## src/rtl/fp_pkg.sv

```systemverilog
// Shared constants, class encoding and helpers for the pipelined FP adder.
package fp_pkg;

    localparam int EXP_W_DEF = 8;
    localparam int MAN_W_DEF = 23;

    typedef enum logic [1:0] {
        CLS_ZERO,
        CLS_NORM,
        CLS_INF,
        CLS_NAN
    } fp_cls_t;

    localparam logic [31:0] QNAN_SP = 32'h7FC0_0000;
    localparam logic [31:0] INF_SP  = 32'h7F80_0000;

    function automatic int exp_bias(input int ew);
        return (1 << (ew - 1)) - 1;
    endfunction

endpackage

```

## src/rtl/fp_lzc.sv

```systemverilog
// Leading-zero counter; returns WIDTH when the input is all zeros.
module fp_lzc #(
    parameter int WIDTH = 8
) (
    input  logic [WIDTH-1:0]             bits,
    output logic [$clog2(WIDTH+1)-1:0]   count
);
    localparam int CW = $clog2(WIDTH + 1);

    // Scanning upward lets the highest set bit win.
    always_comb begin
        count = CW'(WIDTH);
        for (int i = 0; i < WIDTH; i++) begin
            if (bits[i]) count = CW'(WIDTH - 1 - i);
        end
    end
endmodule

```

## src/rtl/fp_adder_pipe.sv

```systemverilog
// Pipelined IEEE-754 style adder/subtractor: input register, then
// align (S1), add (S2), normalise/round/pack (S3).
module fp_adder_pipe
    import fp_pkg::*;
#(
    parameter int EXP_W = EXP_W_DEF,
    parameter int MAN_W = MAN_W_DEF
) (
    input  logic                     clk,
    input  logic                     rst,
    input  logic                     x_rdy,
    input  logic                     y_rdy,
    input  logic [EXP_W+MAN_W:0]     x_data,
    input  logic [EXP_W+MAN_W:0]     y_data,
    input  logic                     sub,
    output logic                     in_ack,
    output logic [EXP_W+MAN_W:0]     z_data,
    output logic                     done,
    input  logic                     z_ack
);
    localparam int W    = 1 + EXP_W + MAN_W;
    localparam int MX   = MAN_W + 4;
    localparam int LZW  = $clog2(MX + 1);
    localparam int EMAX = 2 * exp_bias(EXP_W) + 1;
    localparam logic [W-1:0] QNAN = {1'b0, {EXP_W{1'b1}}, 1'b1, {(MAN_W-1){1'b0}}};
    localparam logic [W-1:0] INF  = {1'b0, {EXP_W{1'b1}}, {MAN_W{1'b0}}};

    function automatic fp_cls_t classify(input logic [EXP_W-1:0] e, input logic [MAN_W-1:0] m);
        if (e == '0) return CLS_ZERO;
        if (e == '1) return (m == '0) ? CLS_INF : CLS_NAN;
        return CLS_NORM;
    endfunction

    logic adv;
    assign adv    = !(done && !z_ack);
    assign in_ack = adv;

    // Input register
    logic         v0, sub_r;
    logic [W-1:0] xr, yr;

    always_ff @(posedge clk or posedge rst) begin
        if (rst) begin
            v0 <= 1'b0; xr <= '0; yr <= '0; sub_r <= 1'b0;
        end else if (adv) begin
            v0 <= x_rdy && y_rdy;
            xr <= x_data; yr <= y_data; sub_r <= sub;
        end
    end

    // S1: classify, swap larger magnitude into a, align b
    logic             xs, ys, swap, sp1, as1;
    logic [EXP_W-1:0] xe, ye, ae, be, d;
    logic [MAN_W-1:0] xm, ym, am, bm;
    logic [MX-1:0]    bext, bal;
    logic [W-1:0]     spv1;
    fp_cls_t          xc, yc;

    assign xs = xr[W-1];
    assign ys = yr[W-1] ^ sub_r;
    assign xe = xr[W-2:MAN_W];
    assign ye = yr[W-2:MAN_W];
    assign xm = xr[MAN_W-1:0];
    assign ym = yr[MAN_W-1:0];
    assign xc = classify(xe, xm);
    assign yc = classify(ye, ym);

    always_comb begin
        swap = {ye, ym} > {xe, xm};
        ae   = swap ? ye : xe;
        be   = swap ? xe : ye;
        am   = swap ? ym : xm;
        bm   = swap ? xm : ym;
        as1  = swap ? ys : xs;
        d    = ae - be;
        bext = {1'b1, bm, 3'b000};
        if (int'(d) >= MAN_W + 3) begin
            bal = {{(MX-1){1'b0}}, 1'b1};
        end else begin
            bal    = bext >> d;
            bal[0] = bal[0] | (|(bext & ~({MX{1'b1}} << d)));
        end
        sp1  = 1'b1;
        spv1 = '0;
        priority case (1'b1)
            xc == CLS_NAN || yc == CLS_NAN: spv1 = QNAN;
            xc == CLS_INF && yc == CLS_INF: spv1 = (xs != ys) ? QNAN : {xs, INF[W-2:0]};
            xc == CLS_INF:                  spv1 = {xs, INF[W-2:0]};
            yc == CLS_INF:                  spv1 = {ys, INF[W-2:0]};
            xc == CLS_ZERO && yc == CLS_ZERO: spv1 = {xs && ys, {(W-1){1'b0}}};
            xc == CLS_ZERO:                 spv1 = {ys, yr[W-2:0]};
            yc == CLS_ZERO:                 spv1 = xr;
            default:                        sp1  = 1'b0;
        endcase
    end

    logic             v1, s1_sp, s1_sign, s1_sub;
    logic [W-1:0]     s1_spv;
    logic [EXP_W-1:0] s1_exp;
    logic [MX-1:0]    s1_a, s1_b;

    always_ff @(posedge clk or posedge rst) begin
        if (rst) begin
            v1 <= 1'b0; s1_sp <= 1'b0; s1_spv <= '0; s1_sign <= 1'b0;
            s1_sub <= 1'b0; s1_exp <= '0; s1_a <= '0; s1_b <= '0;
        end else if (adv) begin
            v1 <= v0; s1_sp <= sp1; s1_spv <= spv1; s1_sign <= as1;
            s1_sub <= xs ^ ys; s1_exp <= ae;
            s1_a <= {1'b1, am, 3'b000}; s1_b <= bal;
        end
    end

    // S2: magnitude add/subtract; a >= b so the difference is never negative
    logic             v2, s2_sp, s2_sign;
    logic [W-1:0]     s2_spv;
    logic [EXP_W-1:0] s2_exp;
    logic [MX:0]      s2_sum;

    always_ff @(posedge clk or posedge rst) begin
        if (rst) begin
            v2 <= 1'b0; s2_sp <= 1'b0; s2_spv <= '0; s2_sign <= 1'b0;
            s2_exp <= '0; s2_sum <= '0;
        end else if (adv) begin
            v2 <= v1; s2_sp <= s1_sp; s2_spv <= s1_spv; s2_sign <= s1_sign;
            s2_exp <= s1_exp;
            s2_sum <= s1_sub ? {1'b0, s1_a} - {1'b0, s1_b} : {1'b0, s1_a} + {1'b0, s1_b};
        end
    end

    // S3: normalise, round to nearest even, pack
    logic [LZW-1:0]   lz;
    logic [MX-1:0]    n;
    logic [EXP_W+1:0] e;
    logic [MAN_W+1:0] mr;
    logic [MAN_W-1:0] frac;
    logic             rnd;
    logic [W-1:0]     z_n;

    fp_lzc #(.WIDTH(MX)) u_lzc (
        .bits  (s2_sum[MX-1:0]),
        .count (lz)
    );

    always_comb begin
        if (s2_sum[MX]) begin
            n = {s2_sum[MX:2], s2_sum[1] | s2_sum[0]};
            e = {2'b00, s2_exp} + (EXP_W+2)'(1);
        end else begin
            n = s2_sum[MX-1:0] << lz;
            e = {2'b00, s2_exp} - (EXP_W+2)'(lz);
        end
        rnd = n[2] && (n[1] || n[0] || n[3]);
        mr  = {1'b0, n[MX-1:3]} + (MAN_W+2)'(rnd);
        if (mr[MAN_W+1]) begin
            e    = e + (EXP_W+2)'(1);
            frac = '0;
        end else begin
            frac = mr[MAN_W-1:0];
        end
        if (s2_sp)
            z_n = s2_spv;
        else if (s2_sum == '0 || e[EXP_W+1] || e == '0)
            z_n = '0;
        else if (e[EXP_W:0] >= (EXP_W+1)'(EMAX))
            z_n = {s2_sign, INF[W-2:0]};
        else
            z_n = {s2_sign, e[EXP_W-1:0], frac};
    end

    always_ff @(posedge clk or posedge rst) begin
        if (rst) begin
            done   <= 1'b0;
            z_data <= '0;
        end else if (adv) begin
            done <= v2;
            if (v2) z_data <= z_n;
        end
    end

endmodule

```

## config.mk

```make
export PLATFORM = ihp-sg13g2
export DESIGN_NAME = fp_adder_pipe
export DESIGN_NICKNAME = d
export VERILOG_FILES = /design/src/rtl/fp_pkg.sv /design/src/rtl/fp_lzc.sv /design/src/rtl/fp_adder_pipe.sv
export SDC_FILE = /design/constraint.sdc
export NUM_CORES = 1
export LEC_CHECK = 0
export ABC_AREA = 1
export ABC_CLOCK_PERIOD_IN_PS = 7400
export BUFFER_PORTS_ARGS = -buffer_cell sg13g2_buf_2
export CAP_MARGIN = 20
export CORE_MARGIN = 18
export CORE_UTILIZATION = 43
export DETAILED_ROUTE_END_ITERATION = 7
export GPL_TIMING_DRIVEN = 1
export PLACE_DENSITY = 0.6
export SETUP_SLACK_MARGIN = 0.15
export SLEW_MARGIN = 20
export SYNTH_ARGS = -nofsm -noshare
export SYNTH_HDL_FRONTEND = slang
export SYNTH_SLANG_ARGS = --single-unit
```

## constraint.sdc

```tcl
create_clock -name clk -period 7.4 [get_ports clk]
set_input_delay 1.48 -clock clk [delete_from_list [all_inputs] [get_ports clk]]
set_output_delay 1.48 -clock clk [all_outputs]
set_load 0.03 [all_outputs]
```

Word-level counts from Yosys, hierarchy flattened --
Index checks and enable logic that the tools add are counted.
Cells by class: add/sub/neg operators 7, $mul 0, div/mod/pow operators 0, $lt $le $gt $ge 3, equality and inequality tests 7, shift-type cells 3, multiplexer cells 72, bitwise logic cells 7, reductions and logical operators 23
Operators by type and width (count):
- $mux 32 | 10
- $mux 5 | 16
- $mux 23 | 3
- $mux 27 | 2
- $logic_not 23->1 | 2
- $mux 4 | 8
- $gt 31x31->1 | 1
- $mux 31 | 1
- $add 27x27->28 | 1
- $logic_not 28->1 | 1
- $mux 28 | 1
- $sub 27x27->28 | 1
- $and 27x27->27 | 1
- $not 27->27 | 1
- $reduce_or 27->1 | 1
- $shl 27x5->27 | 1
- $shl 27x8->27 const A | 1
- $shr 27x8->27 | 1
- $add 24x1->25 | 1
- $mux 10 | 2
- $mux 2 | 10
- $mux 1 | 17
- $eq 8x8->1 const B | 2
- $logic_not 8->1 | 2
- other kinds (18) | 35
Word-level totals: register bits after elaboration 265, bits in latches 0, RAM bits 0, memory bits (read-only) 0, output and inout port bits 34, word-level logic and storage cells 142, memories kept 0

Logic depth before layout (Yosys ltp) --
depth after elaboration 38, gate-level depth with buffers 62, gate-level depth less buffers 55

Hierarchy --
Synthesis repeated with hierarchy kept, for this count alone.
Unflattened totals: cells, all modules 2781, area total of the unflattened synthesis 33877.6 µm²
By module, submodules not included:
- fp_adder_pipe | instances 1, cells each 2701, area an instance 33161.0 µm², seq. area each 12982.0 µm²
- fp_lzc | instances 1, cells each 80, area an instance 716.7 µm², seq. area each 0.0 µm²

Least setup slack after synthesis --
No wires, ideal clock.
path type reg2reg, from register s2_sum[0], to register z_data[15], setup time 118 ps, arrival 4005 ps, required time 7282 ps, slack 3277 ps, stages on the path, launching flop included 59, path buffers 9, clock period less this slack 4123 ps, cells stage by stage dfrbpq_1 buf_8 nand2_2 nand2_2 nand2_2 nand2_2 nand2_2 nand2_2 nand2_2 nand2_2 nand2_2 nand2_2 nand2_2 nand2_2 nand2_2 nand2_2 nand2_2 nand2_2 [... 23 more ...] buf_4 nor3_2 nand4_1 nor3_2 nand2_2 nor2_2 nand3_1 buf_4 nand2_1 nand2_2 nor2_2 nand3_1 buf_8 buf_2 nand3_1 nor2b_2 nor2b_2 nor2b_2
On the way: word-level cells in the longest chain between the ends 38, elaborated cells on any way between the ends 47
Ends and longest elaborated chain:
- start, declared | RTL line fp_adder_pipe.sv:117 | logic [MX:0] s2_sum;
- start signal, assigned | RTL line fp_adder_pipe.sv:126 | s2_sum <= s1_sub ? {1'b0, s1_a} - {1'b0, s1_b} : {1'b0, s1_a} + {1'b0, s1_b};
- $mux 1 | RTL line fp_lzc.sv:14 | if (bits[i]) count = CW'(WIDTH - 1 - i);
- $mux 2 (2 in series) | RTL line fp_lzc.sv:14
- $mux 4 (8 in series) | RTL line fp_lzc.sv:14
- $mux 5 (16 in series) | RTL line fp_lzc.sv:14
- $shl 27x5->27 | RTL line fp_adder_pipe.sv:149 | n = s2_sum[MX-1:0] << lz;
- $mux 27 | RTL line fp_adder_pipe.sv:145 | if (s2_sum[MX]) begin
- $logic_or 1x1->1 (2 in series) | RTL line fp_adder_pipe.sv:152 | rnd = n[2] && (n[1] || n[0] || n[3]);
- $logic_and 1x1->1 | RTL line fp_adder_pipe.sv:152
- $add 24x1->25 | RTL line fp_adder_pipe.sv:153 | mr = {1'b0, n[MX-1:3]} + (MAN_W+2)'(rnd);
- $mux 10 | RTL line fp_adder_pipe.sv:154 | if (mr[MAN_W+1]) begin
- $ge 9x8->1, or another cell as far along | RTL line fp_adder_pipe.sv:164 | else if (e[EXP_W:0] >= (EXP_W+1)'(EMAX))
- $mux 31 or $logic_or 1x1->1 (tied branches) | RTL line fp_adder_pipe.sv:164, fp_adder_pipe.sv:162
- $mux 32 * | RTL line fp_adder_pipe.sv:162 | else if (s2_sum == '0 || e[EXP_W+1] || e == '0)
- $mux 32 * | RTL line fp_adder_pipe.sv:160 | if (s2_sp)
- end signal, assigned | RTL line fp_adder_pipe.sv:176 | if (v2) z_data <= z_n;
- end, declared | RTL line fp_adder_pipe.sv:17 | output logic [EXP_W+MAN_W:0] z_data,
Mark *: on every way between the ends. The rest lies on a longest branch, timed or not. A chain may end at the register's enable or synchronous reset.

Worst setup path in the final report --
from register s2_sum[1], to register z_data[5]
On the way: word-level cells in the longest chain between the ends 37, elaborated cells on any way between the ends 46
Ends and longest elaborated chain (RTL line):
- $mux 2 (2 in series) | fp_lzc.sv:14
- $mux 4 (8 in series) | fp_lzc.sv:14
- $mux 5 (16 in series) | fp_lzc.sv:14
- $shl 27x5->27 | fp_adder_pipe.sv:149
- $mux 27 | fp_adder_pipe.sv:145
- $logic_or 1x1->1 (2 in series) | fp_adder_pipe.sv:152
- $logic_and 1x1->1 | fp_adder_pipe.sv:152
- $add 24x1->25 | fp_adder_pipe.sv:153
- $mux 10 | fp_adder_pipe.sv:154
- $ge 9x8->1, or another cell as far along | fp_adder_pipe.sv:164
- $mux 31 or $logic_or 1x1->1 (tied branches) | fp_adder_pipe.sv:164, fp_adder_pipe.sv:162
- $mux 32 * | fp_adder_pipe.sv:162
- $mux 32 * | fp_adder_pipe.sv:160
Marked as above.

==> results_tabular.tex <==
\begin{tabular}{lr}
\hline
Metric & Value \\
\hline
\multicolumn{2}{l}{\textbf{Outcome}} \\
Status & finished clean \\
\multicolumn{2}{l}{\textbf{Routing}} \\
Count of unresolved DRC violations after routing & 0 \\
Routed length per placed instance & 28.0 microns \\
First-pass DRT Iterations & 4 \\
Total via count in the routed design & 18000 \\
Wire length reported by the detailed router & 78.1 mm \\
Initial DRC Count & 1411 \\
Avg Vias per Cell & 6.47 \\
Final antenna-violating net count & 0 \\
\multicolumn{2}{l}{\textbf{Layout}} \\
NumNets Final & 2849 \\
\# fillers & 4791 \\
Post-route non-filler standard cell count & 2785 \\
Share of layout cells above drive strength 1 & 0.101 \\
Number of antenna repair diodes & 0 \\
Area growth from synthesis to layout & 7.95\% \\
Area taken by multi-input logic gates & 0.0171 sq mm \\
Total area of sequential cells & 0.0130 sq mm \\
\multicolumn{2}{l}{\textbf{Clocking}} \\
Quantity of gates resized following cts & 0 \\
Clock buffer count from CTS & 43 \\
Number of sinks on the clock net & 265 \\
Hold Buf Count CTS & 0 \\
Later-pin clock latency in the skew report & 0.27 ns \\
Clock transition time at the flip-flop clock pins of the worst setup and hold paths & 0.03 ns \\
Clock root buffer & buf\_16 \\
CTS tree & done \\
CTS H-Tree Depth & 3 \\
Max Buffers Root-to-Sink & 3 \\
Setup Fix Bufs, Post-CTS & 0 \\
\multicolumn{2}{l}{\textbf{Yosys}} \\
Mapped Area & 0.0338 sq mm \\
Instance count of the mapped netlist & 2652 \\
Syn Nets & 2722 \\
Seq cells post-synth & 265 \\
Combinational family with the most area after synthesis & simple AND/OR/NAND/NOR gates \\
Xor and xnor fraction of the mapped netlist area & 0.0270 \\
Unique masters post-synth & 35 \\
Synthesis warning total & 1 \\
Mapped Avg Cell Area & 12.8 sq um \\
Fraction of the mapped netlist area in simple logic gates & 0.263 \\
Sequential area share after synthesis & 0.384 \\
Post-synthesis compound-gate area fraction & 0.193 \\
Multiplexer fraction of the synthesized cell area & 0.0225 \\
\multicolumn{2}{l}{\textbf{Timing}} \\
Hold Vio Cnt, Final & 0 \\
Pins over their slew limit & 0 \\
Portion of the clock cycle consumed by the worst path in the final layout & 0.791 \\
Summed negative setup slack over all endpoints & 0 ns \\
Time the final worst path needs with I/O delays and setup & 5.86 ns \\
Normalized max-slew margin & 0.741 \\
Highest Clock Rate & 171 MHz \\
Unrepaired setup endpoints after global routing & no \\
Worst hold-check slack & 0.290 ns \\
Final Setup Violations & 0 \\
Pins over their fanout limit & 0 \\
Clock skew & 0.0103 ns \\
Worst Tran Pin Value & 0.648 ns \\
Setup ws final & 1.54 ns \\
\multicolumn{2}{l}{\textbf{Place}} \\
Total of buffers placed on input and output ports & 103 \\
Setup slack after placement & 1.71 ns \\
Cell total after placement & 2734 \\
Final weighted congestion of routability-driven global placement & 0.554 \\
Detailed placer's ending HPWL & 64.3 mm \\
\multicolumn{2}{l}{\textbf{Power}} \\
Relative contribution of sequential cells to total power & 0.337 \\
Leakage Power & 2.70 uW \\
Switching part of the total power & 0.409 \\
Clock share of power & 0.170 \\
P\_sw & 3490 uW \\
Internal power summed over all cells & 5040 uW \\
Pwr per Cell Area & 234 mW/mm\^{}2 \\
Pwr Total & 8530 uW \\
Comb pwr share & 0.493 \\
IR Drop Worst-Case VDD & 5660 uV \\
\multicolumn{2}{l}{\textbf{Global route}} \\
GR peak layer & Metal2 \\
Wire length of the first global-routing pass & 120 mm \\
Total GRT Usage & 0.101 \\
Antenna violations before repair & 0 \\
Metal4 GRT Util & 0.0104 \\
Remaining global-route overflow & 0 \\
Metal2 usage in global routing & 0.240 \\
GR Util Metal3 & 0.162 \\
Pin count of the biggest net entering global routing & 9 \\
Via count of the first global-routing pass & 18000 \\
\multicolumn{2}{l}{\textbf{Floorplanning}} \\
Vert. Die Dim & 317 microns \\
Total die area & 0.100 sq mm \\
Starting Density & 0.438 \\
Well-Tap Cells & 0 \\
Floorplan core area & 0.0772 sq mm \\
Io pins & 104 \\
Die X-Extent & 317 microns \\
Number of placement rows & 73 \\
\multicolumn{2}{l}{\textbf{Setup path}} \\
Worst path max stage delay & 0.26 ns \\
Reg2reg path depth & 55 \\
Critical path launch point type & flip-flop \\
Crit Path Category & flip-flop to flip-flop \\
Most frequent cell on the critical path & nand2\_2 \\
Crit path arrival time & 6.00 ns \\
Required time worst endpoint & 7.55 ns \\
CP Max Fanout & 8 \\
Element type at the critical path end & flip-flop \\
Slowest cell on the critical path & nand4\_1 \\
\multicolumn{2}{l}{\textbf{Min path}} \\
Min-Delay Path Class & flip-flop to flip-flop \\
Count of cells along the worst hold path & 2 \\
\multicolumn{2}{l}{\textbf{Run}} \\
Maximum Capacitance Violations & 0 \\
\hline
\end{tabular}
-- power groups by stage --
| stage | logic (uW) | clock network [uW] | registers (uW) |
|---|---|---|---|
| after floorplan | 3200 | 0 | 2830 |
| after global placement | 4110 | 0 | 2880 |
| after detailed placement | 4150 | 0 | 2890 |
| after CTS | 4160 | 1460 | 2870 |
| after global routing | 4680 | 1510 | 2920 |
| final | 4210 | 1450 | 2870 |
-- metrics by stage --
step / util / cell area (sq um)
floorplan: - / 33800
global placement: 0.444 / 34300
detailed placement: 0.444 / 34300
CTS: 0.473 / 36500
global route: 0.473 / 36500
finish: 0.473 / 36500
-- cell usage after synthesis --
| cell type | instances | area share |
|---|---|---|
| nand4_1 | 27 | 0.0087 |
| a22oi_1 | 92 | 0.030 |
| or3_1 | 1 | 0.00038 |
| o21ai_1 | 313 | 0.084 |
| nor4_1 | 27 | 0.0087 |
| xnor2_1 | 41 | 0.018 |
| buf_4 | 19 | 0.0082 |
| buf_8 | 12 | 0.0084 |
| and2_1 | 17 | 0.0046 |
| nor3_2 | 6 | 0.0029 |
| buf_2 | 17 | 0.0046 |
| xor2_1 | 22 | 0.0094 |
| nor3_1 | 36 | 0.0097 |
| inv_4 | 5 | 0.0016 |
| a21o_1 | 8 | 0.0030 |
| nor2b_2 | 67 | 0.025 |
| nand2_1 | 320 | 0.069 |
| nor2b_1 | 27 | 0.0072 |
| nor2_2 | 3 | 0.00097 |
| nand3b_1 | 6 | 0.0023 |
| a221oi_1 | 6 | 0.0026 |
| or2_1 | 1 | 0.00027 |
| buf_1 | 190 | 0.041 |
| inv_1 | 275 | 0.044 |
| a21oi_2 | 1 | 0.00043 |
| nand2b_1 | 52 | 0.014 |
| a21oi_1 | 273 | 0.073 |
| nand2_2 | 31 | 0.010 |
| and4_1 | 1 | 0.00043 |
| mux2_1 | 42 | 0.023 |
| dfrbpq_1 | 265 | 0.38 |
| inv_2 | 15 | 0.0032 |
| and3_1 | 3 | 0.0011 |
| nor2_1 | 322 | 0.069 |
| nand3_1 | 109 | 0.029 |
-- worst paths after layout --
check | startpoint | to | slack [ns]
worst max-delay path | s2_sum[1] | z_data[5] | 1.54
worst min-delay path | s1_spv[14] | s1_spv[14] | 0.29
worst max register to register | s2_sum[1] | z_data[5] | 1.54
worst min register to register | s1_spv[14] | s1_spv[14] | 0.29
max in group asynchronous | rst | s1_spv[9] | 4.33
min in group asynchronous | rst | xr[26] | 1.58
-- layer usage --
| metal | routed length [microns] | vias to the layer above |
|---|---|---|
| Metal1 | - | 9142 |
| Metal2 | 38300 | 8224 |
| Metal3 | 34300 | 643 |
| Metal4 | 5440 | 13 |
| Metal5 | 105 | - |
-- registers in the layout, indices dropped and copies added, names as in the netlist --
register	count
z_data	32
s1_b	27
sub_r	1
done	1
s2_spv	32
s2_sum	28
s1_a	24
s2_sp	1
v0	1
s1_sp	1
yr	32
s2_sign	1
v1	1
s2_exp	8
xr	32
s1_spv	32
s1_exp	8
s1_sign	1
s1_sub	1
v2	1
-- area by class of cell --
class	instances	area share
inverter	295	0.0455
clock inverter	1	0.000149
sequential	265	0.355
multi-input combinational	1854	0.468
timing repair buffer	320	0.0687
clock buffer	50	0.0621
-- worst max-delay path: cells and delay by family (launching register included) --
kind | cells | cell delay (ns)
AO/OA/AOI/OAI | 3 | 0.32
flip-flops | 1 | 0.21
AND/OR/NAND/NOR | 44 | 3.84
buffers and inverters | 8 | 1.32
-- cells in the final DEF (no fill, tap or decap), types with 3 or more instances in the layout --
cell / count
a21o_1: 8
a21oi_1: 273
a221oi_1: 6
a22oi_1: 92
and2_1: 17
and3_1: 3
buf_1: 217
buf_16: 50
buf_2: 103
dfrbpq_1: 265
inv_1: 276
inv_2: 15
inv_4: 5
mux2_1: 42
nand2_1: 320
nand2_2: 31
nand2b_1: 52
nand3_1: 109
nand3b_1: 6
nand4_1: 27
nor2_1: 322
nor2_2: 3
nor2b_1: 27
nor2b_2: 67
nor3_1: 36
nor3_2: 6
nor4_1: 27
o21ai_1: 313
xnor2_1: 41
xor2_1: 22
-- logic make-up after synthesis --
group,Yosys count
simple gates,1056
compound gates,693
buf+inv,533
flops,265
xor+xnor,63
mux,42
No activity file was read; power rests on OpenSTA's default activity.
